Note: the PDK is modified. The flow below ran on IHP SG13G2 with a modified .lib file, in which the cells' delays, pin capacitances and power were randomly rescaled. The results are therefore not those of the original IHP SG13G2. The other PDK files (.lef, .gds, wire RC) are unchanged.

File: src/rtl/bmap_pkg.sv
// Shared constants and index type for the bitmap tag allocator.
package bmap_pkg;
    localparam int unsigned NENT = 96;
    localparam int unsigned IDXW = 7;
    typedef logic [IDXW-1:0] idx_t;
    localparam idx_t IDX_NONE = 7'd127;
endpackage

File: src/rtl/bmap_enc.sv
// Free-entry encoders: flz96 returns the lowest free index, ffz96 the highest.
module flz96
    import bmap_pkg::*;
(
    input  logic [NENT-1:0] busy,
    output idx_t            idx
);
    always_comb begin
        idx = IDX_NONE;
        // Scan downward so the lowest free index is the last assignment.
        for (int unsigned i = 0; i < NENT; i++) begin
            if (!busy[NENT-1-i]) idx = idx_t'(NENT - 1 - i);
        end
    end
endmodule

module ffz96
    import bmap_pkg::*;
(
    input  logic [NENT-1:0] busy,
    output idx_t            idx
);
    always_comb begin
        idx = IDX_NONE;
        for (int unsigned i = 0; i < NENT; i++) begin
            if (!busy[i]) idx = idx_t'(i);
        end
    end
endmodule

File: src/rtl/bmap_rr_arb.sv
// Round-robin arbiter: first and second requesters at or after the rr pointer.
module bmap_rr_arb #(
    parameter int unsigned NREQ = 4
) (
    input  logic [NREQ-1:0]         req,
    input  logic [$clog2(NREQ)-1:0] rr,
    output logic [NREQ-1:0]         first,
    output logic                    first_vld,
    output logic [NREQ-1:0]         second,
    output logic                    second_vld
);
    always_comb begin
        int unsigned k;
        first      = '0;
        second     = '0;
        first_vld  = 1'b0;
        second_vld = 1'b0;
        for (int unsigned o = 0; o < NREQ; o++) begin
            k = 32'(rr) + o;
            if (k >= NREQ) k = k - NREQ;
            if (req[k]) begin
                if (!first_vld) begin
                    first[k]  = 1'b1;
                    first_vld = 1'b1;
                end else if (!second_vld) begin
                    second[k]  = 1'b1;
                    second_vld = 1'b1;
                end
            end
        end
    end
endmodule

File: src/rtl/bmap_alloc.sv
// 96-entry bitmap allocator with round-robin grant and free port.
// Optional BMAP_DUAL_END_EN adds a second grant from the top of the pool.
module bmap_alloc
    import bmap_pkg::*;
#(
    parameter int unsigned NREQ = 4
) (
    input  logic                 clk_i,
    input  logic                 rst_ni,
    input  logic [NREQ-1:0]      req_i,
    output logic [NREQ-1:0]      gnt_o,
    output logic [NREQ*IDXW-1:0] idx_o,
    input  logic                 free_i,
    input  logic [IDXW-1:0]      free_idx_i,
    output logic [NENT-1:0]      busy_o,
    output logic [IDXW-1:0]      count_o,
    output logic                 full_o,
    output logic                 empty_o,
    output logic                 err_o
);
    localparam int unsigned PTRW = $clog2(NREQ);

    logic [PTRW-1:0] rr_q, rr_nxt;
    idx_t            lo_idx, hi_idx;
    logic [NREQ-1:0] first, second, gnt_lo, gnt_hi;
    logic            first_vld, second_vld, lo_grant, dual_grant;
    logic [NENT-1:0] set_vec, clr_vec, fsel;
    logic            free_ok, free_bad;
    logic [1:0]      n_gnt;
    logic [IDXW-1:0] count_nxt;

    flz96 u_flz (.busy(busy_o), .idx(lo_idx));

`ifdef BMAP_DUAL_END_EN
    ffz96 u_ffz (.busy(busy_o), .idx(hi_idx));
`else
    assign hi_idx = IDX_NONE;
`endif

    bmap_rr_arb #(.NREQ(NREQ)) u_arb (
        .req       (req_i),
        .rr        (rr_q),
        .first     (first),
        .first_vld (first_vld),
        .second    (second),
        .second_vld(second_vld)
    );

    assign lo_grant   = first_vld && (lo_idx != IDX_NONE);
    // Equal indices mean a single free entry, which only the winner may take.
    assign dual_grant = lo_grant && second_vld && (hi_idx != IDX_NONE) && (hi_idx != lo_idx);
    assign gnt_lo     = lo_grant ? first : '0;
    assign gnt_hi     = dual_grant ? second : '0;
    assign gnt_o      = gnt_lo | gnt_hi;
    assign n_gnt      = {1'b0, lo_grant} + {1'b0, dual_grant};

    always_comb begin
        idx_o = '0;
        for (int unsigned k = 0; k < NREQ; k++) begin
            if (gnt_lo[k])      idx_o[k*IDXW +: IDXW] = lo_idx;
            else if (gnt_hi[k]) idx_o[k*IDXW +: IDXW] = hi_idx;
        end
    end

    always_comb begin
        set_vec = '0;
        fsel    = '0;
        for (int unsigned i = 0; i < NENT; i++) begin
            if (lo_grant && lo_idx == idx_t'(i))   set_vec[i] = 1'b1;
            if (dual_grant && hi_idx == idx_t'(i)) set_vec[i] = 1'b1;
            if (free_idx_i == idx_t'(i))           fsel[i]    = 1'b1;
        end
    end

    assign free_ok   = free_i && |(fsel & busy_o);
    assign free_bad  = free_i && !free_ok;
    assign clr_vec   = free_ok ? fsel : '0;
    assign count_nxt = count_o + IDXW'(n_gnt) - IDXW'(free_ok);

    always_comb begin
        int unsigned last;
        last = 0;
        for (int unsigned k = 0; k < NREQ; k++) begin
            if (dual_grant ? second[k] : first[k]) last = k;
        end
        rr_nxt = (last + 1 >= NREQ) ? '0 : PTRW'(last + 1);
    end

    always_ff @(posedge clk_i or negedge rst_ni) begin
        if (!rst_ni) begin
            busy_o  <= '0;
            count_o <= '0;
            full_o  <= 1'b0;
            empty_o <= 1'b1;
            err_o   <= 1'b0;
            rr_q    <= '0;
        end else begin
            busy_o  <= (busy_o | set_vec) & ~clr_vec;
            count_o <= count_nxt;
            full_o  <= (count_nxt == IDXW'(NENT));
            empty_o <= (count_nxt == '0);
            if (free_bad) err_o <= 1'b1;
            if (lo_grant) rr_q <= rr_nxt;
        end
    end
endmodule

File: config.mk
export PLATFORM = ihp-sg13g2
export DESIGN_NAME = bmap_alloc
export DESIGN_NICKNAME = d
export VERILOG_FILES = /design/src/rtl/bmap_pkg.sv /design/src/rtl/bmap_enc.sv /design/src/rtl/bmap_rr_arb.sv /design/src/rtl/bmap_alloc.sv
export SDC_FILE = /design/constraint.sdc
export NUM_CORES = 1
export LEC_CHECK = 0
export BUFFER_PORTS_ARGS = -buffer_cell sg13g2_buf_2
export CAP_MARGIN = 10
export CORE_MARGIN = 24
export CORE_UTILIZATION = 57
export DETAILED_ROUTE_END_ITERATION = 16
export GPL_TIMING_DRIVEN = 0
export HOLD_SLACK_MARGIN = 0.05
export LIB_FILES = /design/modified/sg13g2_stdcell_typ_1p20V_25C.lib
export PLACE_DENSITY = 0.82
export SETUP_SLACK_MARGIN = 0.4
export SLEW_MARGIN = 20
export SYNTH_ARGS = -nofsm -noshare
export SYNTH_HDL_FRONTEND = slang
export SYNTH_SLANG_ARGS = --single-unit
File: constraint.sdc
create_clock -name clk_i -period 3.95 [get_ports clk_i]
set_input_delay 0.1975 -clock clk_i [delete_from_list [all_inputs] [get_ports clk_i]]
set_output_delay 0.1975 -clock clk_i [all_outputs]
set_load 0.03 [all_outputs]
File: ihp-sg13g2_excerpts/config.mk
# From ihp-sg13g2/config.mk (excerpt)
# A value set with ?= is a default, which the design's own settings replace.
export DONT_USE_CELLS += \
sg13g2_lgcp_1 \
sg13g2_sighold \
sg13g2_slgcp_1 \
sg13g2_dfrbp_2
export IO_PLACER_V ?= Metal2
export IO_PLACER_H ?= Metal3
export MIN_ROUTING_LAYER    ?= Metal2
export MAX_ROUTING_LAYER    ?= Metal5
File: ihp-sg13g2_excerpts/tech.lef
# From ihp-sg13g2/lef/sg13g2_tech.lef (excerpt)
LAYER Metal2
  TYPE ROUTING ;
  DIRECTION VERTICAL ;
  PITCH 0.48 ;
  WIDTH 0.20 ;
END Metal2
LAYER Metal3
  TYPE ROUTING ;
  DIRECTION HORIZONTAL ;
  PITCH 0.42 ;
  WIDTH 0.20 ;
END Metal3
LAYER Metal4
  TYPE ROUTING ;
  DIRECTION VERTICAL ;
  PITCH 0.48 ;
  WIDTH 0.20 ;
END Metal4
LAYER Metal5
  TYPE ROUTING ;
  DIRECTION HORIZONTAL ;
  PITCH 0.42 ;
  WIDTH 0.20 ;
END Metal5
# From ihp-sg13g2/lef/sg13g2_stdcell.lef (excerpt)
SITE CoreSite
  CLASS CORE ;
  SIZE 0.48 BY 3.78 ;
END CoreSite
File: ihp-sg13g2_excerpts/setRC.tcl
# From ihp-sg13g2/setRC.tcl (excerpt)
# kohm/um and pF/um, for estimates until the routed wires are extracted.
set_layer_rc -layer Metal2 -resistance 2.53519E-03 -capacitance 1.69121E-04
set_layer_rc -layer Metal3 -resistance 1.54329E-03 -capacitance 1.82832E-04
set_layer_rc -layer Metal4 -resistance 6.31424E-04 -capacitance 1.66454E-04
set_layer_rc -layer Metal5 -resistance 6.84051E-04 -capacitance 8.57431E-05
set_wire_rc -signal -resistance 2.07259E-03 -capacitance 1.73072E-04
set_wire_rc -clock -resistance 2.48603E-03 -capacitance 1.44812E-04
File: ihp-sg13g2_excerpts/modified/cells.lib
/* modified .lib (not the original values) */
/* An excerpt, not the whole library; the values are the modified ones that the flow read. It holds,
   for a selection of cell families, the type with the most total area after synthesis of run 1.
   Some cells of the worst setup path after synthesis of run 1 are included. Some of that path's
   arcs have their delay table, with only the index points near the path's slews and loads. Of an
   arc's conditions, only those that set its delay on the path are kept. The other tables are
   samples, cut to their first index points. Other cells, attributes and tables are omitted. */
/* /design/modified/sg13g2_stdcell_typ_1p20V_25C.lib (modified) */
library (sg13g2_stdcell_typ_1p20V_25C) {
  delay_model : table_lookup;
  capacitive_load_unit (1,pf);
  leakage_power_unit : "1pW";
  time_unit : "1ns";
  voltage_unit : "1V";
  nom_voltage : 1.2;
  power_lut_template (POWER_7x7ds1) {
    variable_1 : input_transition_time;
    variable_2 : total_output_net_capacitance;
  }
  lu_table_template (TIMING_DELAY_7x7ds1) {
    variable_1 : input_net_transition;
    variable_2 : total_output_net_capacitance;
  }
  power_lut_template (passive_POWER_7x1ds1) {
    variable_1 : input_transition_time;
  }
  cell (sg13g2_a21oi_1) {
    area : 9.072;
    cell_leakage_power : 113.332;
    pin (Y) {
      direction : "output";
      function : "!((A1*A2)+B1)";
      internal_power () {
        related_pin : "B1";
        rise_power (POWER_7x7ds1) {
          index_1 ("0.0186, 0.0966, 0.174");
          index_2 ("0.001, 0.0234, 0.039");
          values ( \
            "0.0024914, 0.00298849, 0.00294263", \
            "0.00242536, 0.00271201, 0.00276537", \
            "0.00259645, 0.00262697, 0.00269307" \
          );
        }
      }
    }
    pin (A1) {
      direction : "input";
      capacitance : 0.00319476;
    }
    pin (A2) {
      direction : "input";
      capacitance : 0.00323246;
    }
    pin (B1) {
      direction : "input";
      capacitance : 0.00305099;
    }
  }
  cell (sg13g2_a22oi_1) {
    area : 10.8486;
    pin (Y) {
      direction : "output";
      function : "!((A1*A2)+(B1*B2))";
      timing () {
        related_pin : "B1";
        timing_sense : negative_unate;
        timing_type : combinational;
        when : "(A1 * !A2)";
        cell_rise (TIMING_DELAY_7x7ds1) {
          index_1 ("0.0186, 0.0966");
          index_2 ("0.001, 0.0234");
          values ( \
            "0.0786768, 0.261213", \
            "0.120879, 0.310813" \
          );
        }
      }
    }
    pin (A1) {
      direction : "input";
      capacitance : 0.00328983;
    }
    pin (A2) {
      direction : "input";
      capacitance : 0.00328143;
    }
    pin (B1) {
      direction : "input";
      capacitance : 0.00322014;
    }
    pin (B2) {
      direction : "input";
      capacitance : 0.00319631;
    }
  }
  cell (sg13g2_and2_1) {
    area : 9.072;
    cell_leakage_power : 81.1899;
    pin (X) {
      direction : "output";
      function : "(A*B)";
      timing () {
        related_pin : "A";
        timing_sense : positive_unate;
        timing_type : combinational;
        cell_rise (TIMING_DELAY_7x7ds1) {
          index_1 ("0.0186, 0.0966");
          index_2 ("0.001, 0.0234, 0.039");
          values ( \
            "0.0921535, 0.187764, 0.248511", \
            "0.136897, 0.233861, 0.294502" \
          );
        }
      }
    }
    pin (A) {
      direction : "input";
      capacitance : 0.00231373;
    }
    pin (B) {
      direction : "input";
      capacitance : 0.00230787;
    }
  }
  cell (sg13g2_buf_1) {
    area : 7.2576;
    cell_leakage_power : 79.4282;
    pin (X) {
      direction : "output";
      function : "A";
      timing () {
        related_pin : "A";
        timing_sense : positive_unate;
        timing_type : combinational;
        cell_rise (TIMING_DELAY_7x7ds1) {
          index_1 ("0.0186, 0.0966, 0.174");
          index_2 ("0.001, 0.0234, 0.039");
          values ( \
            "0.056162, 0.130306, 0.179547", \
            "0.093761, 0.168628, 0.217949", \
            "0.11728, 0.19298, 0.242208" \
          );
        }
      }
    }
    pin (A) {
      direction : "input";
      capacitance : 0.00255763;
    }
  }
  cell (sg13g2_dfrbpq_1) {
    area : 48.9888;
    cell_leakage_power : 617.724;
    pin (Q) {
      direction : "output";
      function : "IQ";
      timing () {
        related_pin : "CLK";
        timing_sense : non_unate;
        timing_type : rising_edge;
        cell_rise (TIMING_DELAY_7x7ds1) {
          index_1 ("0.0186, 0.0966, 0.174");
          index_2 ("0.0234, 0.039, 0.0648, 0.108");
          values ( \
            "0.347843, 0.415849, 0.528685, 0.716366", \
            "0.407732, 0.47592, 0.588194, 0.775999", \
            "0.447843, 0.516013, 0.62827, 0.816017" \
          );
        }
      }
    }
    pin (CLK) {
      direction : "input";
      capacitance : 0.00299125;
      internal_power () {
        rise_power (passive_POWER_7x1ds1) {
          index_1 ("0.0186, 0.0966, 0.174");
          values ( \
            "0.0109363, 0.0105539, 0.01058" \
          );
        }
      }
    }
    pin (D) {
      direction : "input";
      capacitance : 0.00153319;
    }
    pin (RESET_B) {
      direction : "input";
      capacitance : 0.00549359;
    }
    ff (IQ,IQN) {
      clear : "RESET_B'";
      clocked_on : "CLK";
      next_state : "D";
    }
  }
  cell (sg13g2_inv_1) {
    area : 5.4432;
    cell_leakage_power : 53.5527;
    pin (Y) {
      direction : "output";
      function : "!(A)";
      timing () {
        related_pin : "A";
        timing_sense : negative_unate;
        timing_type : combinational;
        cell_fall (TIMING_DELAY_7x7ds1) {
          index_1 ("0.0966, 0.174, 0.3294");
          index_2 ("0.001, 0.0234, 0.039");
          values ( \
            "0.0500021, 0.148491, 0.195907", \
            "0.0635126, 0.191388, 0.247177", \
            "0.0805998, 0.255578, 0.327547" \
          );
        }
      }
    }
    pin (A) {
      direction : "input";
      capacitance : 0.00335492;
    }
  }
  cell (sg13g2_mux2_1) {
    area : 18.144;
    cell_leakage_power : 204.461;
    pin (X) {
      direction : "output";
      function : "(!S*A0)+(S*A1)";
      timing () {
        related_pin : "A0";
        timing_sense : positive_unate;
        timing_type : combinational;
        cell_rise (TIMING_DELAY_7x7ds1) {
          index_1 ("0.0186, 0.0966");
          index_2 ("0.001, 0.0234, 0.039");
          values ( \
            "0.0956479, 0.181146, 0.234887", \
            "0.138643, 0.224544, 0.278402" \
          );
        }
      }
    }
    pin (A0) {
      direction : "input";
      capacitance : 0.00283616;
    }
    pin (A1) {
      direction : "input";
      capacitance : 0.0029423;
    }
    pin (S) {
      direction : "input";
      capacitance : 0.00515132;
    }
  }
  cell (sg13g2_nand2_1) {
    area : 7.2576;
    cell_leakage_power : 92.62;
    pin (Y) {
      direction : "output";
      function : "!(A*B)";
      internal_power () {
        related_pin : "B";
        rise_power (POWER_7x7ds1) {
          index_1 ("0.0186, 0.0966, 0.174");
          index_2 ("0.001, 0.0234, 0.039");
          values ( \
            "0.00191815, 0.00206323, 0.00203896", \
            "0.00176814, 0.00192937, 0.00193448", \
            "0.00188254, 0.00186873, 0.00190522" \
          );
        }
      }
    }
    pin (A) {
      direction : "input";
      capacitance : 0.00268391;
    }
    pin (B) {
      direction : "input";
      capacitance : 0.00276965;
    }
  }
  cell (sg13g2_nand2_2) {
    area : 10.8864;
    pin (Y) {
      direction : "output";
      function : "!(A*B)";
      timing () {
        related_pin : "B";
        timing_sense : negative_unate;
        timing_type : combinational;
        cell_fall (TIMING_DELAY_7x7ds1) {
          index_1 ("0.3294, 0.6408");
          index_2 ("0.001, 0.0468");
          values ( \
            "0.134654, 0.390392", \
            "0.168089, 0.515099" \
          );
        }
      }
    }
    pin (A) {
      direction : "input";
      capacitance : 0.00520021;
    }
    pin (B) {
      direction : "input";
      capacitance : 0.00531321;
    }
  }
  cell (sg13g2_nor2_1) {
    area : 7.2576;
    cell_leakage_power : 62.1926;
    pin (Y) {
      direction : "output";
      function : "!(A+B)";
    }
    pin (A) {
      direction : "input";
      capacitance : 0.00383126;
    }
    pin (B) {
      direction : "input";
      capacitance : 0.00367802;
    }
  }
  cell (sg13g2_nor4_2) {
    area : 21.7728;
    pin (Y) {
      direction : "output";
      function : "!(A+B+C+D)";
      timing () {
        related_pin : "B";
        timing_sense : negative_unate;
        timing_type : combinational;
        cell_rise (TIMING_DELAY_7x7ds1) {
          index_1 ("0.3294, 0.6408");
          index_2 ("0.001, 0.0468, 0.078");
          values ( \
            "0.29247, 0.802686, 1.12121", \
            "0.339411, 0.92519, 1.25763" \
          );
        }
      }
    }
    pin (A) {
      direction : "input";
      capacitance : 0.00725619;
    }
    pin (B) {
      direction : "input";
      capacitance : 0.00720362;
    }
    pin (C) {
      direction : "input";
      capacitance : 0.0071468;
    }
    pin (D) {
      direction : "input";
      capacitance : 0.0069728;
    }
  }
  cell (sg13g2_o21ai_1) {
    area : 9.072;
    cell_leakage_power : 86.1152;
    pin (Y) {
      direction : "output";
      function : "!((A1+A2)*B1)";
      timing () {
        related_pin : "A1";
        timing_sense : negative_unate;
        timing_type : combinational;
        cell_rise (TIMING_DELAY_7x7ds1) {
          index_1 ("0.0186, 0.0966, 0.174");
          index_2 ("0.001, 0.0234");
          values ( \
            "0.118309, 0.39582", \
            "0.168766, 0.453177", \
            "0.201575, 0.502264" \
          );
        }
      }
    }
    pin (A1) {
      direction : "input";
      capacitance : 0.00374242;
    }
    pin (A2) {
      direction : "input";
      capacitance : 0.00370807;
    }
    pin (B1) {
      direction : "input";
      capacitance : 0.00356269;
    }
  }
  cell (sg13g2_or2_1) {
    area : 9.072;
    cell_leakage_power : 144.768;
    pin (X) {
      direction : "output";
      function : "(A+B)";
      timing () {
        related_pin : "A";
        timing_sense : positive_unate;
        timing_type : combinational;
        cell_rise (TIMING_DELAY_7x7ds1) {
          index_1 ("0.0186, 0.0966, 0.174");
          index_2 ("0.001, 0.0234");
          values ( \
            "0.0614397, 0.133352", \
            "0.101948, 0.174431", \
            "0.128072, 0.201502" \
          );
        }
      }
    }
    pin (A) {
      direction : "input";
      capacitance : 0.00288844;
    }
    pin (B) {
      direction : "input";
      capacitance : 0.00268763;
    }
  }
  cell (sg13g2_xnor2_1) {
    area : 14.5152;
    cell_leakage_power : 163.604;
    pin (Y) {
      direction : "output";
      function : "!(A^B)";
      timing () {
        related_pin : "A";
        timing_sense : non_unate;
        timing_type : combinational;
        cell_rise (TIMING_DELAY_7x7ds1) {
          index_1 ("0.0186, 0.0966");
          index_2 ("0.001, 0.0234");
          values ( \
            "0.0652753, 0.223698", \
            "0.0983254, 0.2623" \
          );
        }
      }
    }
    pin (A) {
      direction : "input";
      capacitance : 0.00573423;
    }
    pin (B) {
      direction : "input";
      capacitance : 0.00519008;
    }
  }
}
Results with the modified .lib:
# ---- Word level (Yosys, flattened, before mapping)
# Index checks and enable logic that the tools add are counted.
# W data, S select, Z words.
dict set report totals {
  ff_bits 108
  elab_cells 665
  inputBits 14
  output_inout_bits 138
}
dict set report op_classes {
  muxes 329
  n_addsub 10
  reduce_logical 108
  n_lt_le_gt_ge 13
  eq_ne 192
  bitwise_logic 7
}
# op count
set ops {}
lappend ops {{$mux W7} 68}
lappend ops {{$eq A7 B7 Y1 const B} 65}
lappend ops {{$eq A7 B6 Y1 const B} 64}
lappend ops {{$eq A7 B5 Y1 const B} 32}
lappend ops {{$mux W1} 205}
lappend ops {{$and A96 B96 Y96} 2}
lappend ops {{$mux W32} 6}
lappend ops {{$mux W6} 32}
lappend ops {{$ge A32 B1 Y1 const B} 4}
lappend ops {{$ge A32 B3 Y1 const B} 4}
lappend ops {{$lt A32 B3 Y1 const B} 4}
lappend ops {{$eq A7 B4 Y1 const B} 16}
lappend ops {{$logic_and A1 B1 Y1} 103}
lappend ops {{$mux W96} 1}
lappend ops {{$not A96 Y96} 1}
lappend ops {{$or A96 B96 Y96} 1}
lappend ops {{$reduce_or A96 Y1} 1}
lappend ops {{$sub A32 B3 Y32 const B} 3}
lappend ops {{$eq A7 B3 Y1 const B} 8}
lappend ops {{$add A32 B1 Y32 const B} 1}
lappend ops {{$mux W4} 8}
lappend ops {{$eq A7 B2 Y1 const B} 4}
lappend ops {{$logic_not A7 Y1} 3}
lappend ops {{$eq A7 B1 Y1 const B} 2}
lappend ops {{other kinds (12)} 21}

# ---- Logic depth before layout (Yosys ltp)
# Gate-level depths: netlist of run 1.
dict set report logic_depth {
  ltp_word 102
  mapped_depth 15
  depth_no_buf 11
}

# ---- Cells and area by module
# A second synthesis of run 1 with hierarchy kept.
dict set report hier_totals {
  cells_unflattened 1012
  area_unflattened_um2 14207.6
}
# module seq_area_each_um2 cells_each instances area_per_inst_um2
set by_module_without_submodules {}
lappend by_module_without_submodules {bmap_alloc 5290.8 717 1 11475.1}
lappend by_module_without_submodules {flz96 0.0 239 1 2208.1}
lappend by_module_without_submodules {bmap_rr_arb 0.0 56 1 524.3}

# ---- Least setup slack after synthesis of run 1
# OpenSTA, ideal clock, no wires.
dict set report synth_timing {
  path_kind {reg-to-reg}
  startpoint {register busy_o[39]}
  endpoint {register busy_o[53]}
  period_less_slack_ns 3.215
  stages_incl_launch_ff 10
  t_arrival_ns 2.999
  n_path_buf 0
  setup_time_ns 0.216
  setup_slack_ns 0.735
  t_required_ns 3.734
  cell_sequence {dfrbpq_1 nand4_1 nor4_2 inv_1 o21ai_1 nand2_2 nor3_2 nor2b_2 nand2_1 a22oi_1}
}
dict set report synth_between {
  elab_chain_cells 46
  word_cells_on_any_way 52
  cone_classes {eq/ne (2); mux (42); bitwise (4); reduce/logical (4)}
}
# item line_no
set synth_lines {}
lappend synth_lines {{start: declaration} bmap_alloc.sv:15} ;# output logic [NENT-1:0] busy_o,
lappend synth_lines {{start signal: assignment} bmap_alloc.sv:98} ;# busy_o <= (busy_o | set_vec) & ~clr_vec;
lappend synth_lines {{$mux W7 (40 in a row)} bmap_enc.sv:12} ;# if (!busy[NENT-1-i]) idx = idx_t'(NENT - 1 - i);
lappend synth_lines {{$ne A7 B7 Y1} bmap_alloc.sv:49} ;# assign lo_grant = first_vld && (lo_idx != IDX_NONE);
lappend synth_lines {{$logic_and A1 B1 Y1} bmap_alloc.sv:49}
lappend synth_lines {{$logic_and A1 B1 Y1} bmap_alloc.sv:69} ;# if (lo_grant && lo_idx == idx_t'(i)) set_vec[i] = 1'b1;
lappend synth_lines {{$mux W1} bmap_alloc.sv:69}
lappend synth_lines {{$or A96 B96 Y96} bmap_alloc.sv:98}
lappend synth_lines {{$and A96 B96 Y96 (*)} bmap_alloc.sv:98}
# Every way passes the cells marked *; elsewhere a longest branch is shown, timed or not.
# A chain may end at the register's enable or synchronous reset.

# ---- Final worst setup path of run 1
dict set report layout_timing {
  startpoint {register busy_o[92]}
  endpoint {register busy_o[45]}
}
dict set report layout_between {
  elab_chain_cells 99
  word_cells_on_any_way 105
  cone_classes {eq/ne (2); mux (95); bitwise (4); reduce/logical (4)}
}
# item line_no
set layout_lines {}
lappend layout_lines {{$mux W6 (29 in a row)} bmap_enc.sv:12}
lappend layout_lines {{$mux W7 (64 in a row)} bmap_enc.sv:12}
lappend layout_lines {{$ne A7 B7 Y1} bmap_alloc.sv:49}
lappend layout_lines {{$logic_and A1 B1 Y1} bmap_alloc.sv:49}
lappend layout_lines {{$logic_and A1 B1 Y1} bmap_alloc.sv:69}
lappend layout_lines {{$mux W1} bmap_alloc.sv:69}
lappend layout_lines {{$or A96 B96 Y96} bmap_alloc.sv:98}
lappend layout_lines {{$and A96 B96 Y96 (*)} bmap_alloc.sv:98}
# Marks and branches as above.

# ---- The excerpt's cells in the synthesized netlist of run 1
# cell_type count area_um2
set synth_cells_by_type {}
lappend synth_cells_by_type {dfrbpq_1 108 5290.8}
lappend synth_cells_by_type {a21oi_1 181 1642.0}
lappend synth_cells_by_type {nand2_1 84 609.6}
lappend synth_cells_by_type {nor2_1 80 580.6}
lappend synth_cells_by_type {o21ai_1 57 517.1}
lappend synth_cells_by_type {a22oi_1 47 509.9}
lappend synth_cells_by_type {and2_1 27 244.9}
lappend synth_cells_by_type {inv_1 45 244.9}
lappend synth_cells_by_type {buf_1 31 225.0}
lappend synth_cells_by_type {or2_1 13 117.9}
lappend synth_cells_by_type {mux2_1 6 108.9}
lappend synth_cells_by_type {xnor2_1 7 101.6}
lappend synth_cells_by_type {nor4_2 3 65.3}
lappend synth_cells_by_type {nand2_2 4 43.5}
lappend synth_cells_by_type {{types not in the excerpt (22)} 282 3026.4}
lappend synth_cells_by_type {total 975 13328.6}

# ---- Cell delays on the worst setup path before layout of run 1
# OpenSTA, ideal clock, no wires.
dict set report synth_launch {
  path_kind {reg-to-reg}
  launch_clock_arrival_ns 0.0000
}
# cell_type pins edges input_transition_ns load_cap_pF arc_delay_ns out_arrival_ns
set synth_path_arcs {}
lappend synth_path_arcs {dfrbpq_1 CLK->Q rise->rise 0.0000 0.0478 0.4401 0.4401}
lappend synth_path_arcs {nand4_1 B->Y rise->fall 0.3154 0.0165 0.4523 0.8924}
lappend synth_path_arcs {nor4_2 B->Y fall->rise 0.3816 0.0084 0.3854 1.2778}
lappend synth_path_arcs {inv_1 A->Y rise->fall 0.2910 0.0036 0.0956 1.3735}
lappend synth_path_arcs {o21ai_1 A1->Y fall->rise 0.0744 0.0157 0.3399 1.7133}
lappend synth_path_arcs {nand2_2 B->Y rise->fall 0.3417 0.0283 0.2907 2.0041}
lappend synth_path_arcs {nor3_2 A->Y fall->rise 0.2046 0.0234 0.3764 2.3805}
lappend synth_path_arcs {nor2b_2 B_N->Y rise->rise 0.3284 0.0127 0.3659 2.7464}
lappend synth_path_arcs {nand2_1 B->Y rise->fall 0.1806 0.0031 0.1328 2.8792}
lappend synth_path_arcs {a22oi_1 B1->Y fall->rise 0.0867 0.0015 0.1199 2.9991}
dict set report synth_capture {
  t_arrival_ns 2.9991
  t_required_ns 3.7339
  setup_slack_ns 0.7348
}

Results with the modified .lib:
==> results of run 1 <==
==> final cells by class <==
type                    count  area, µm²  share of cell area
inverters                  45        245              0.0142
flip-flops and latches    108       5360               0.310
multi-input cells         765       7590               0.438
repair buffers            295       2700               0.156
clock buffers              21        786              0.0454
plain buffers              57        626              0.0362
==> kinds of logic after synthesis <==
group	count (synthesis)
buf+inv	102
simple gates	441
mux	6
compound gates	311
flops	108
xor+xnor	7
==> layout by cell type, fill, tap and decap left out, types with 13 or more instances in the layout <==
cell,instances
a21o_1,13
a21oi_1,157
a21oi_2,26
a22oi_1,47
and2_1,25
buf_1,134
buf_16,17
buf_2,188
buf_4,15
buf_8,19
dfrbpq_1,72
dfrbpq_2,36
inv_1,45
nand2_1,80
nand2b_1,22
nand3_1,47
nand4_1,41
nor2_1,57
nor2_2,42
nor2b_1,30
nor2b_2,15
nor3_1,15
o21ai_1,57
or2_1,13
==> per-stage QoR <==
step / area [µm²] / hold slack (ns) / utilization
5_1_grt: 17300 / 0.0660 / 0.769
3_5_place_dp: 15000 / 0.455 / 0.668
3_3_place_gp: 14700 / 0.449 / 0.652
4_1_cts: 16300 / 0.0806 / 0.725
2_1_floorplan: 13300 / 0.350 / -
6_report: 17300 / 0.0962 / 0.769
==> per-layer routing <==
layer | track usage | vias up
Metal1 | - | 4184
Metal2 | 0.347 | 4333
Metal3 | 0.233 | 836
Metal4 | 0.0296 | 43
Metal5 | 0 | -
==> repair_timing <==
item | 4_1_cts | 5_1_grt
resized for setup | 41 | 116
setup buffers | 35 | 63
endpoints found under the setup margin | 117 | 117
pin swaps | 25 | 45
==> how the worst max path moves through the flow <==
stage / from / to / slack, ns / depth (start not counted)
2_1_floorplan: busy_o[39] / busy_o[53] / 0.73 / 9
3_5_place_dp: busy_o[77] / busy_o[87] / -0.33 / 9
3_3_place_gp: busy_o[77] / busy_o[84] / -0.27 / 9
6_report: busy_o[92] / busy_o[45] / 0.28 / 16
4_1_cts: busy_o[9] / idx_o[23] / 0.41 / 13
5_1_grt: busy_o[62] / busy_o[41] / 0.14 / 16
==> worst max-delay path: stages (launching register included) <==
cell	delay [ns]
dfrbpq_1	0.37
inv_1	0.15
o21ai_1	0.22
a21oi_1	0.14
o21ai_1	0.33
a21oi_2	0.21
o21ai_1	0.51
a221oi_1	0.32
buf_4	0.18
buf_1	0.10
buf_1	0.09
a21oi_2	0.13
buf_1	0.14
and2_1	0.14
buf_4	0.16
a21oi_1	0.12
a21oi_1	0.11
==> state kept, by name, indices dropped and copies added (netlist names) <==
signal	cells
busy_o	96
count_o	7
empty_o	1
err_o	1
full_o	1
rr_q	2
==> power by group <==
group	internal (W)	switching [W]
registers	0.00162	0.000160
logic	0.00107	0.00196
clock network	0.000487	0.000341
total	0.00318	0.00246
==> parameters.txt, run 1 <==
Parameter                              Value

GRT
  Overall routing resource usage ... 0.149
  Wire length of the first global-routing pass ... 65.6 mm
  Pin count of the biggest net entering global routing ... 17
  Vias in the first global route ... 8461
  Number of antenna violations at the first check in global routing ... 0
  Total congestion overflow ... 0

Die
  Taps Inserted ... 0
  Die Span X ... 201 µm
  Area of the placeable core ... 22500 µm²
  Number of top-level design ports ... 152
  Area of the die ... 40400 µm²
  Cell row count ... 39
  Overall die height ... 201 µm
  Effective utilization at floorplan ... 0.592

Clock tree
  Clock sink total ... 108
  Clock-pin slew on the worst setup and hold paths ... 0.04 ns
  Largest buffer count on any clock path ... 2
  Later-pin clock latency in the skew report ... 0.38 ns
  Root buf cell ... buf_8
  Maximum level of the CTS H-tree ... 4
  CTS tree ... built
  Cts bufs inserted ... 17
  Number of hold buffers added after CTS ... 0

Timing
  Final worst slack ... 0.279 ns
  Setup repair after global routing missed its margin ... true
  Number of setup violations in the final report ... 0
  Clock tree skew after final layout ... 0.0219 ns
  Summed negative setup slack over all endpoints ... 0 ns
  FMAX ... 272 MHz
  Final period demand of the worst path ... 3.67 ns
  Slew Limit Fails ... 0
  Worst slew margin ... 0.595
  Share of the clock period used by the worst path ... 0.929
  Final hold viol count ... 0
  Pins over their fanout limit ... 1
  Measured slew at the worst slew-check pin ... 1.02 ns

Logic synthesis
  Simple logic cell fraction of the synthesized area ... 0.301
  Cells taking the most area after synthesis ... dfrbpq_1 40%, a21oi_1 12%, nand2_1 4.6%
  Share of the synthesized area in the top cell type ... 0.397
  Register bit count reported by yosys ... 108
  Synthesized netlist net count ... 989
  Synthesis warning total ... 1
  Most frequently used flop master after synthesis ... dfrbpq_1
  Netlist cell types ... 36
  Share of cell area taken by muxes after synthesis ... 0.00817
  Most frequent cells after synthesis ... 181 x a21oi_1, 108 x dfrbpq_1, 84 x nand2_1
  Most repeated cell in the gate-level netlist after synthesis ... a21oi_1
  Cell area after synthesis ... 13300 µm²
  Xor and xnor fraction of the mapped netlist area ... 0.00762
  Seq/Total Area, Yosys ... 0.397
  Leading area contributor after synthesis ... dfrbpq_1
  Complex-gate fraction of the synthesized area ... 0.227
  Dominant combinational cell family by area after synthesis ... simple AND/OR/NAND/NOR gates
  Post-synthesis instance total ... 975
  Mean area per synthesized cell ... 13.7 µm²

Placed design
  Placed cells ... 1172
  Count of port buffers added during placement ... 149
  Pre-CTS setup slack ... -0.335 ns
  Weighted congestion at the end of routability-driven global placement ... 0.600
  Half-perimeter wire length after placement ... 34.6 mm

Final layout
  Number of standard cells in the final layout excluding fillers ... 1291
  Antenna cell count ... 0
  Fillers ... 990
  Net total in the final layout ... 1303
  Fraction of layout instances using a drive strength above 1 ... 0.297
  Synth-to-layout area growth ... 29.8%

Run status
  Run status ... finished with violations
  Violated checks ... max-fanout violations

Min path
  Min-Delay Path Depth ... 3
  Path category of the worst min-delay check ... in2reg
  Hold worst-path end ... err_o
  HP Start ... free_i

Detailed routing
  Via-to-Cell Ratio ... 7.28
  Antenna-violating nets left ... 0
  Count of routing violations after the opening detailed-route iteration ... 1117
  Total Routed Length ... 47.5 mm
  Wire length on Metal2 ... 19.7 mm
  Total number of vias ... 9396
  WL Metal4 ... 7.10 mm
  Uppermost layer routed ... Metal5
  Wire per inst ... 36.8 µm
  Initial DRT Pass Iterations ... 7
  Metal3 WL post-DR ... 20.3 mm
  DRC errors left ... 0

Critical path
  Kind of critical path ... reg2reg
  Setup slack of the worst register-to-register path ... 0.28 ns
  Origin of the critical flop-to-flop path ... busy_o[92]
  Type of element launching the critical path ... register
  Endpoint arrival time on the critical path ... 3.82 ns
  Crit Reg-Reg Endpoint ... busy_o[45]
  Endpoint class of the critical path ... register
  Highest net fanout along the worst path ... 6
  Cell depth of the worst flop-to-flop path ... 16
  Required time at the endpoint of the critical path ... 4.10 ns

Power
  Peak supply drop ... 0.00834 V
  Static power due to leakage ... 467 nW
  Design Power ... 0.00564 W
  Areal power density over the cells ... 326 nW/µm²

Flow run
  Number of maximum-capacitance violations ... 0
Power figures use the tool's default switching activity.
==> inputs of run 2 (changes only) <==
CTS_CLUSTER_SIZE = 5   (was not set)
PLACE_DENSITY = not set   (was 0.82)
PLACE_DENSITY_LB_ADDON = 0.05   (was not set)
Results with the modified .lib:
==> run 2 against run 1 <==
  * The flow still finishes with violations (max-fanout violations)
  * Clock skew decreased by 0.0060 ns
  * Fmax increased by 3.6%
  * Sequential share of layout area increased by 0.73 points
  * Clock-buffer cell count unchanged
  * Clock power increased by 0.7%
  * Routed wire length increased by 1.6%
  * First-iteration DRC count decreased by 2.0%
  * Die area unchanged
  * Sequential cell count unchanged
  * Critical path depth decreased by 4
  * Highest routed layer unchanged
==> parameters.txt, run 2 (synthesized netlist as in run 1, its figures left out) <==
Parameter                              Value

Run status
  Run status ... finished with violations
  Violated checks ... max-fanout violations

Placed design
  Pre-CTS setup slack ... -0.338 ns
  Half-perimeter wire length after placement ... 35.8 mm
  Count of port buffers added during placement ... 149
  Weighted congestion at the end of routability-driven global placement ... 0.640

Critical path
  Endpoint class of the critical path ... output port
  Endpoint arrival time on the critical path ... 3.35 ns
  Kind of critical path ... reg2out
  Required time at the endpoint of the critical path ... 3.75 ns
  Type of element launching the critical path ... register
  Highest net fanout along the worst path ... 6

Timing
  Final hold viol count ... 0
  Share of the clock period used by the worst path ... 0.897
  Worst slew margin ... 0.598
  Number of setup violations in the final report ... 0
  Slew Limit Fails ... 0
  FMAX ... 282 MHz
  Pins over their fanout limit ... 1
  Measured slew at the worst slew-check pin ... 1.01 ns
  Final period demand of the worst path ... 3.54 ns
  Worst hold margin ... 0.125 ns
  Final worst slack ... 0.407 ns
  Clock tree skew after final layout ... 0.0159 ns
  Setup repair after global routing missed its margin ... false

Final layout
  Net total in the final layout ... 1307
  Synth-to-layout area growth ... 28.2%
  Flip-flop count of the largest register, all copies and words added ... 96
  Most common library cell in the layout ignoring fill and taps ... buf_2
  Antenna cell count ... 0
  Most frequent cells in the layout ... 197 x buf_2, 176 x a21oi_1, 139 x buf_1, 80 x nand2_1
  Register with the most flip-flops ... busy_o
  Fraction of layout instances using a drive strength above 1 ... 0.297
  Fillers ... 1044
  Core utilization of the finished layout ... 0.759
  Largest registers ranked by flip-flop count ... busy_o (96), count_o (7), rr_q (2)

Detailed routing
  Wire per inst ... 37.2 µm
  Antenna-violating nets left ... 0
  DRC errors left ... 0
  Wire length on Metal2 ... 19.4 mm
  Count of routing violations after the opening detailed-route iteration ... 1095
  Via-to-Cell Ratio ... 7.39
  Total number of vias ... 9570
  WL Metal4 ... 6.06 mm
  Total Routed Length ... 48.2 mm
  Metal3 WL post-DR ... 22.0 mm
  Initial DRT Pass Iterations ... 5

Die
  Cell row count ... 39
  Overall die height ... 201 µm
  Die Span X ... 201 µm
  Area of the placeable core ... 22500 µm²
  Area of the die ... 40400 µm²
  Number of top-level design ports ... 152
  Effective utilization at floorplan ... 0.592
  Taps Inserted ... 0

Power
  Design Power ... 0.00526 W
  Peak supply drop ... 0.00708 V
  Proportion of power drawn by combinational gates ... 0.500
  Net Switching ... 0.00233 W
  Sw Ratio ... 0.443
  Areal power density over the cells ... 308 nW/µm²
  Clock network fraction of total power ... 0.159
  Sequential cell fraction of total power ... 0.342
  Power Internal ... 0.00293 W
  Static power due to leakage ... 470 nW

Clock tree
  Maximum level of the CTS H-tree ... 4
  Largest buffer count on any clock path ... 2
  Clock sink total ... 108
  Clock-pin slew on the worst setup and hold paths ... 0.04 ns
  Number of hold buffers added after CTS ... 0
  CTS tree ... built
  Later-pin clock latency in the skew report ... 0.38 ns
  Root buf cell ... buf_8
  Cts bufs inserted ... 17

GRT
  Total congestion overflow ... 0
  Number of antenna violations at the first check in global routing ... 0
  Wire length of the first global-routing pass ... 67.2 mm
  Pin count of the biggest net entering global routing ... 17
  Vias in the first global route ... 8540
  Overall routing resource usage ... 0.153

Min path
  Path category of the worst min-delay check ... in2reg

Flow run
  Number of maximum-capacitance violations ... 0
-- run 2: worst max-delay path, stage by stage (launching register included) --
cell and delay (ns):
dfrbpq_2 0.37, nand4_1 0.32, a21oi_1 0.28, nor2_1 0.14, o21ai_1 0.34, a221oi_1 0.23, o21ai_1 0.36, buf_1 0.19
nor2_2 0.12, or2_1 0.13, buf_1 0.14, nor2_1 0.14, buf_2 0.20
-- run 2: final cells by class --
| type | count | area [µm²] | share of cell area |
|---|---|---|---|
| sequential | 108 | 5410 | 0.317 |
| timing repair buffer | 299 | 2630 | 0.154 |
| inverter | 45 | 245 | 0.0143 |
| multi-input combinational | 765 | 7450 | 0.436 |
| clock buffer | 21 | 786 | 0.0460 |
| buffer | 57 | 561 | 0.0328 |
-- run 2: repair_timing --
action,in CTS,in global routing
pin swaps,29,44
setup buffers,51,52
setup endpoints to repair,120,127
gates resized for setup,40,102
-- run 2: path summary, 6_finish.rpt --
check | startpoint | depth (start not counted) | end | slack (ns)
worst max-delay path | busy_o[90] | 12 | idx_o[9] | 0.41
worst min-delay path | free_i | 3 | err_o | 0.12
worst max register to register | busy_o[90] | 12 | busy_o[95] | 0.42
worst min register to register | err_o | 1 | err_o | 0.48
max in group asynchronous | rst_ni | 6 | busy_o[65] | 2.42
min in group asynchronous | rst_ni | 2 | busy_o[7] | 0.30
-- run 2: metal layers --
| metal | GRT usage | share of wire |
|---|---|---|
| Metal5 | 0.00254 | 0.017 |
| Metal4 | 0.0243 | 0.13 |
| Metal3 | 0.254 | 0.46 |
| Metal2 | 0.344 | 0.40 |
-- run 2: power groups by stage --
stage                     Clock [W]  Combinational [W]  Sequential [W]
after floorplan                   0            0.00114         0.00185
after global placement            0            0.00205         0.00179
after detailed placement          0            0.00214         0.00179
after CTS                  0.000839            0.00231         0.00177
after global routing       0.000878            0.00273         0.00181
final                      0.000835            0.00263         0.00180
-- run 2: per-stage QoR --
stage | setup TNS (ns) | area [µm²] | cells
final | 0 | 17100 | 1295
after global routing | 0 | 17100 | 1295
after CTS | 0 | 16400 | 1243
after detailed placement | -5.20 | 15000 | 1171
after global placement | -0.345 | 14700 | 1124
after floorplan | 0 | 13300 | 975
==> inputs of run 3 (changes only) <==
CORE_ASPECT_RATIO = 0.7   (was not set)
Results with the modified .lib:
==> run 3 against run 2 <==
  * The run still ends with max-fanout violations unresolved
  * Non-clock buffer count fell by 16
  * Fmax shrank 1.5%
  * Clock-buffer cell count unchanged
  * Largest power group unchanged
  * Highest routed layer unchanged
==> parameters.txt, run 3 (synthesized netlist as in run 1, its figures left out) <==
Parameter                              Value

Run status
  Run status ... finished with violations
  Violated checks ... max-fanout violations

Die
  Taps Inserted ... 0
  Die Span X ... 231 µm
  Overall die height ... 176 µm
  Area of the placeable core ... 22800 µm²
  Effective utilization at floorplan ... 0.586
  Number of top-level design ports ... 152
  Cell row count ... 33
  Area of the die ... 40600 µm²

Timing
  Slew Limit Fails ... 0
  Final worst slack ... 0.352 ns
  Share of the clock period used by the worst path ... 0.911
  Final hold viol count ... 0
  Clock tree skew after final layout ... 0.00647 ns
  Final period demand of the worst path ... 3.60 ns
  Setup repair after global routing missed its margin ... false
  FMAX ... 278 MHz
  Number of setup violations in the final report ... 0
  Measured slew at the worst slew-check pin ... 1.09 ns
  Worst slew margin ... 0.566
  Pins over their fanout limit ... 1

Clock tree
  Clock sink total ... 108
  CTS tree ... built
  Largest buffer count on any clock path ... 2
  Root buf cell ... buf_8
  Cts bufs inserted ... 17
  Maximum level of the CTS H-tree ... 4
  Clock-pin slew on the worst setup and hold paths ... 0.04 ns
  Later-pin clock latency in the skew report ... 0.37 ns

GRT
  Vias in the first global route ... 8730
  Wire length of the first global-routing pass ... 68.7 mm
  Total congestion overflow ... 0
  Overall routing resource usage ... 0.151
  Number of antenna violations at the first check in global routing ... 0
  Pin count of the biggest net entering global routing ... 17

Final layout
  Most common library cell in the layout ignoring fill and taps ... buf_2
  Footprint of the multi-input gates ... 7430 µm²
  Synth-to-layout area growth ... 27.1%
  Largest registers ranked by flip-flop count ... busy_o (96), count_o (7), rr_q (2)
  Flip-flop count of the largest register, all copies and words added ... 96
  Sequential cell area ... 5390 µm²
  Fillers ... 1067
  Register with the most flip-flops ... busy_o
  Fraction of layout instances using a drive strength above 1 ... 0.286
  Most frequent cells in the layout ... 191 x buf_2, 177 x a21oi_1, 125 x buf_1, 82 x nand2_1, 61 x nor2_1
  Post-route cell area ... 16900 µm²
  Net total in the final layout ... 1291
  Antenna cell count ... 0

Critical path
  Highest net fanout along the worst path ... 8
  Endpoint arrival time on the critical path ... 3.68 ns
  Kind of critical path ... in2reg
  CP Launch Point ... free_idx_i[1]
  Required time at the endpoint of the critical path ... 4.03 ns
  Endpoint class of the critical path ... register
  Type of element launching the critical path ... input pin
  Origin of the critical flop-to-flop path ... busy_o[66]

Detailed routing
  Via-to-Cell Ratio ... 7.44
  Metal3 WL post-DR ... 22.8 mm
  DRC errors left ... 0
  Initial DRT Pass Iterations ... 5
  WL Metal4 ... 6.26 mm
  Antenna-violating nets left ... 0
  Count of routing violations after the opening detailed-route iteration ... 1336
  Uppermost layer routed ... Metal5
  Wire per inst ... 38.4 µm
  Wire length on Metal2 ... 18.5 mm
  Total number of vias ... 9515
  Total Routed Length ... 49.1 mm

Power
  Areal power density over the cells ... 319 nW/µm²
  Peak supply drop ... 0.00898 V
  Static power due to leakage ... 499 nW

Min path
  HP Start ... free_i
  Path category of the worst min-delay check ... in2reg

Placed design
  Half-perimeter wire length after placement ... 36.1 mm
  Pre-CTS setup slack ... -0.322 ns
  Count of port buffers added during placement ... 149
  Weighted congestion at the end of routability-driven global placement ... 0.636
  Post-placement cell area ... 15000 µm²

Flow run
  Number of maximum-capacitance violations ... 0
## run 3: changes by cell type in the layout (fill, tap and decap cells not counted), sizes merged
cell	change
buf	-16
## run 3: final cells by class
class / count / share of cell area
inverters: 45 / 0.0145
plain buffers: 57 / 0.0334
repair buffers: 283 / 0.150
flip-flops and latches: 108 / 0.318
multi-input cells: 765 / 0.438
clock buffers: 21 / 0.0464
## run 3: timing repair
item / in CTS / in global routing
resized for setup: 31 / 91
setup buffers: 40 / 47
pin swaps: 22 / 40
hold buffers: 0 / 0
cloned: 0 / 0
setup endpoints to repair: 125 / 126
## run 3: routing by layer
layer	GRT usage	vias up
Metal1	-	4142
Metal2	0.325	4288
Metal3	0.263	927
Metal4	0.0144	158
Metal5	0.00969	-
## run 3: worst paths after layout
check | slack, ns | cells after the start | endpoint
min in group asynchronous | 0.49 | 3 | rr_q[0]
max in group asynchronous | 2.65 | 5 | busy_o[62]
worst max-delay path | 0.35 | 15 | busy_o[91]
worst max register to register | 0.48 | 15 | busy_o[91]
worst min register to register | 0.48 | 1 | err_o
worst min-delay path | 0.27 | 3 | err_o
## run 3: worst max-delay path: stages
cell and delay, ns:
buf_2 0.09, buf_4 0.12, buf_1 0.18, nor2b_1 0.51, a22oi_1 0.24, nor2b_1 0.22, nor4_2 0.16, o21ai_1 0.37
nor4_2 0.17, a21o_1 0.21, buf_2 0.20, nor2_2 0.38, buf_1 0.21, buf_1 0.23, a21oi_1 0.19
## run 3: per-stage QoR
| stage | TNS, ns | cells | power (W) | hold slack (ns) | utilization |
|---|---|---|---|---|---|
| floorplan | 0 | 975 | 0.00299 | 0.350 | - |
| global placement | -5.73 | 1124 | 0.00386 | 0.454 | 0.645 |
| detailed placement | -9.23 | 1171 | 0.00393 | 0.456 | 0.660 |
| CTS | 0 | 1232 | 0.00493 | 0.242 | 0.715 |
| global route | 0 | 1279 | 0.00555 | 0.266 | 0.745 |
| finish | 0 | 1279 | 0.00540 | 0.275 | 0.745 |
## run 3: power by group
group / switching, W / internal (W)
Clock: 0.000350 / 0.000486
Sequential: 0.000158 / 0.00163
Combinational: 0.00193 / 0.000848
Total: 0.00243 / 0.00297
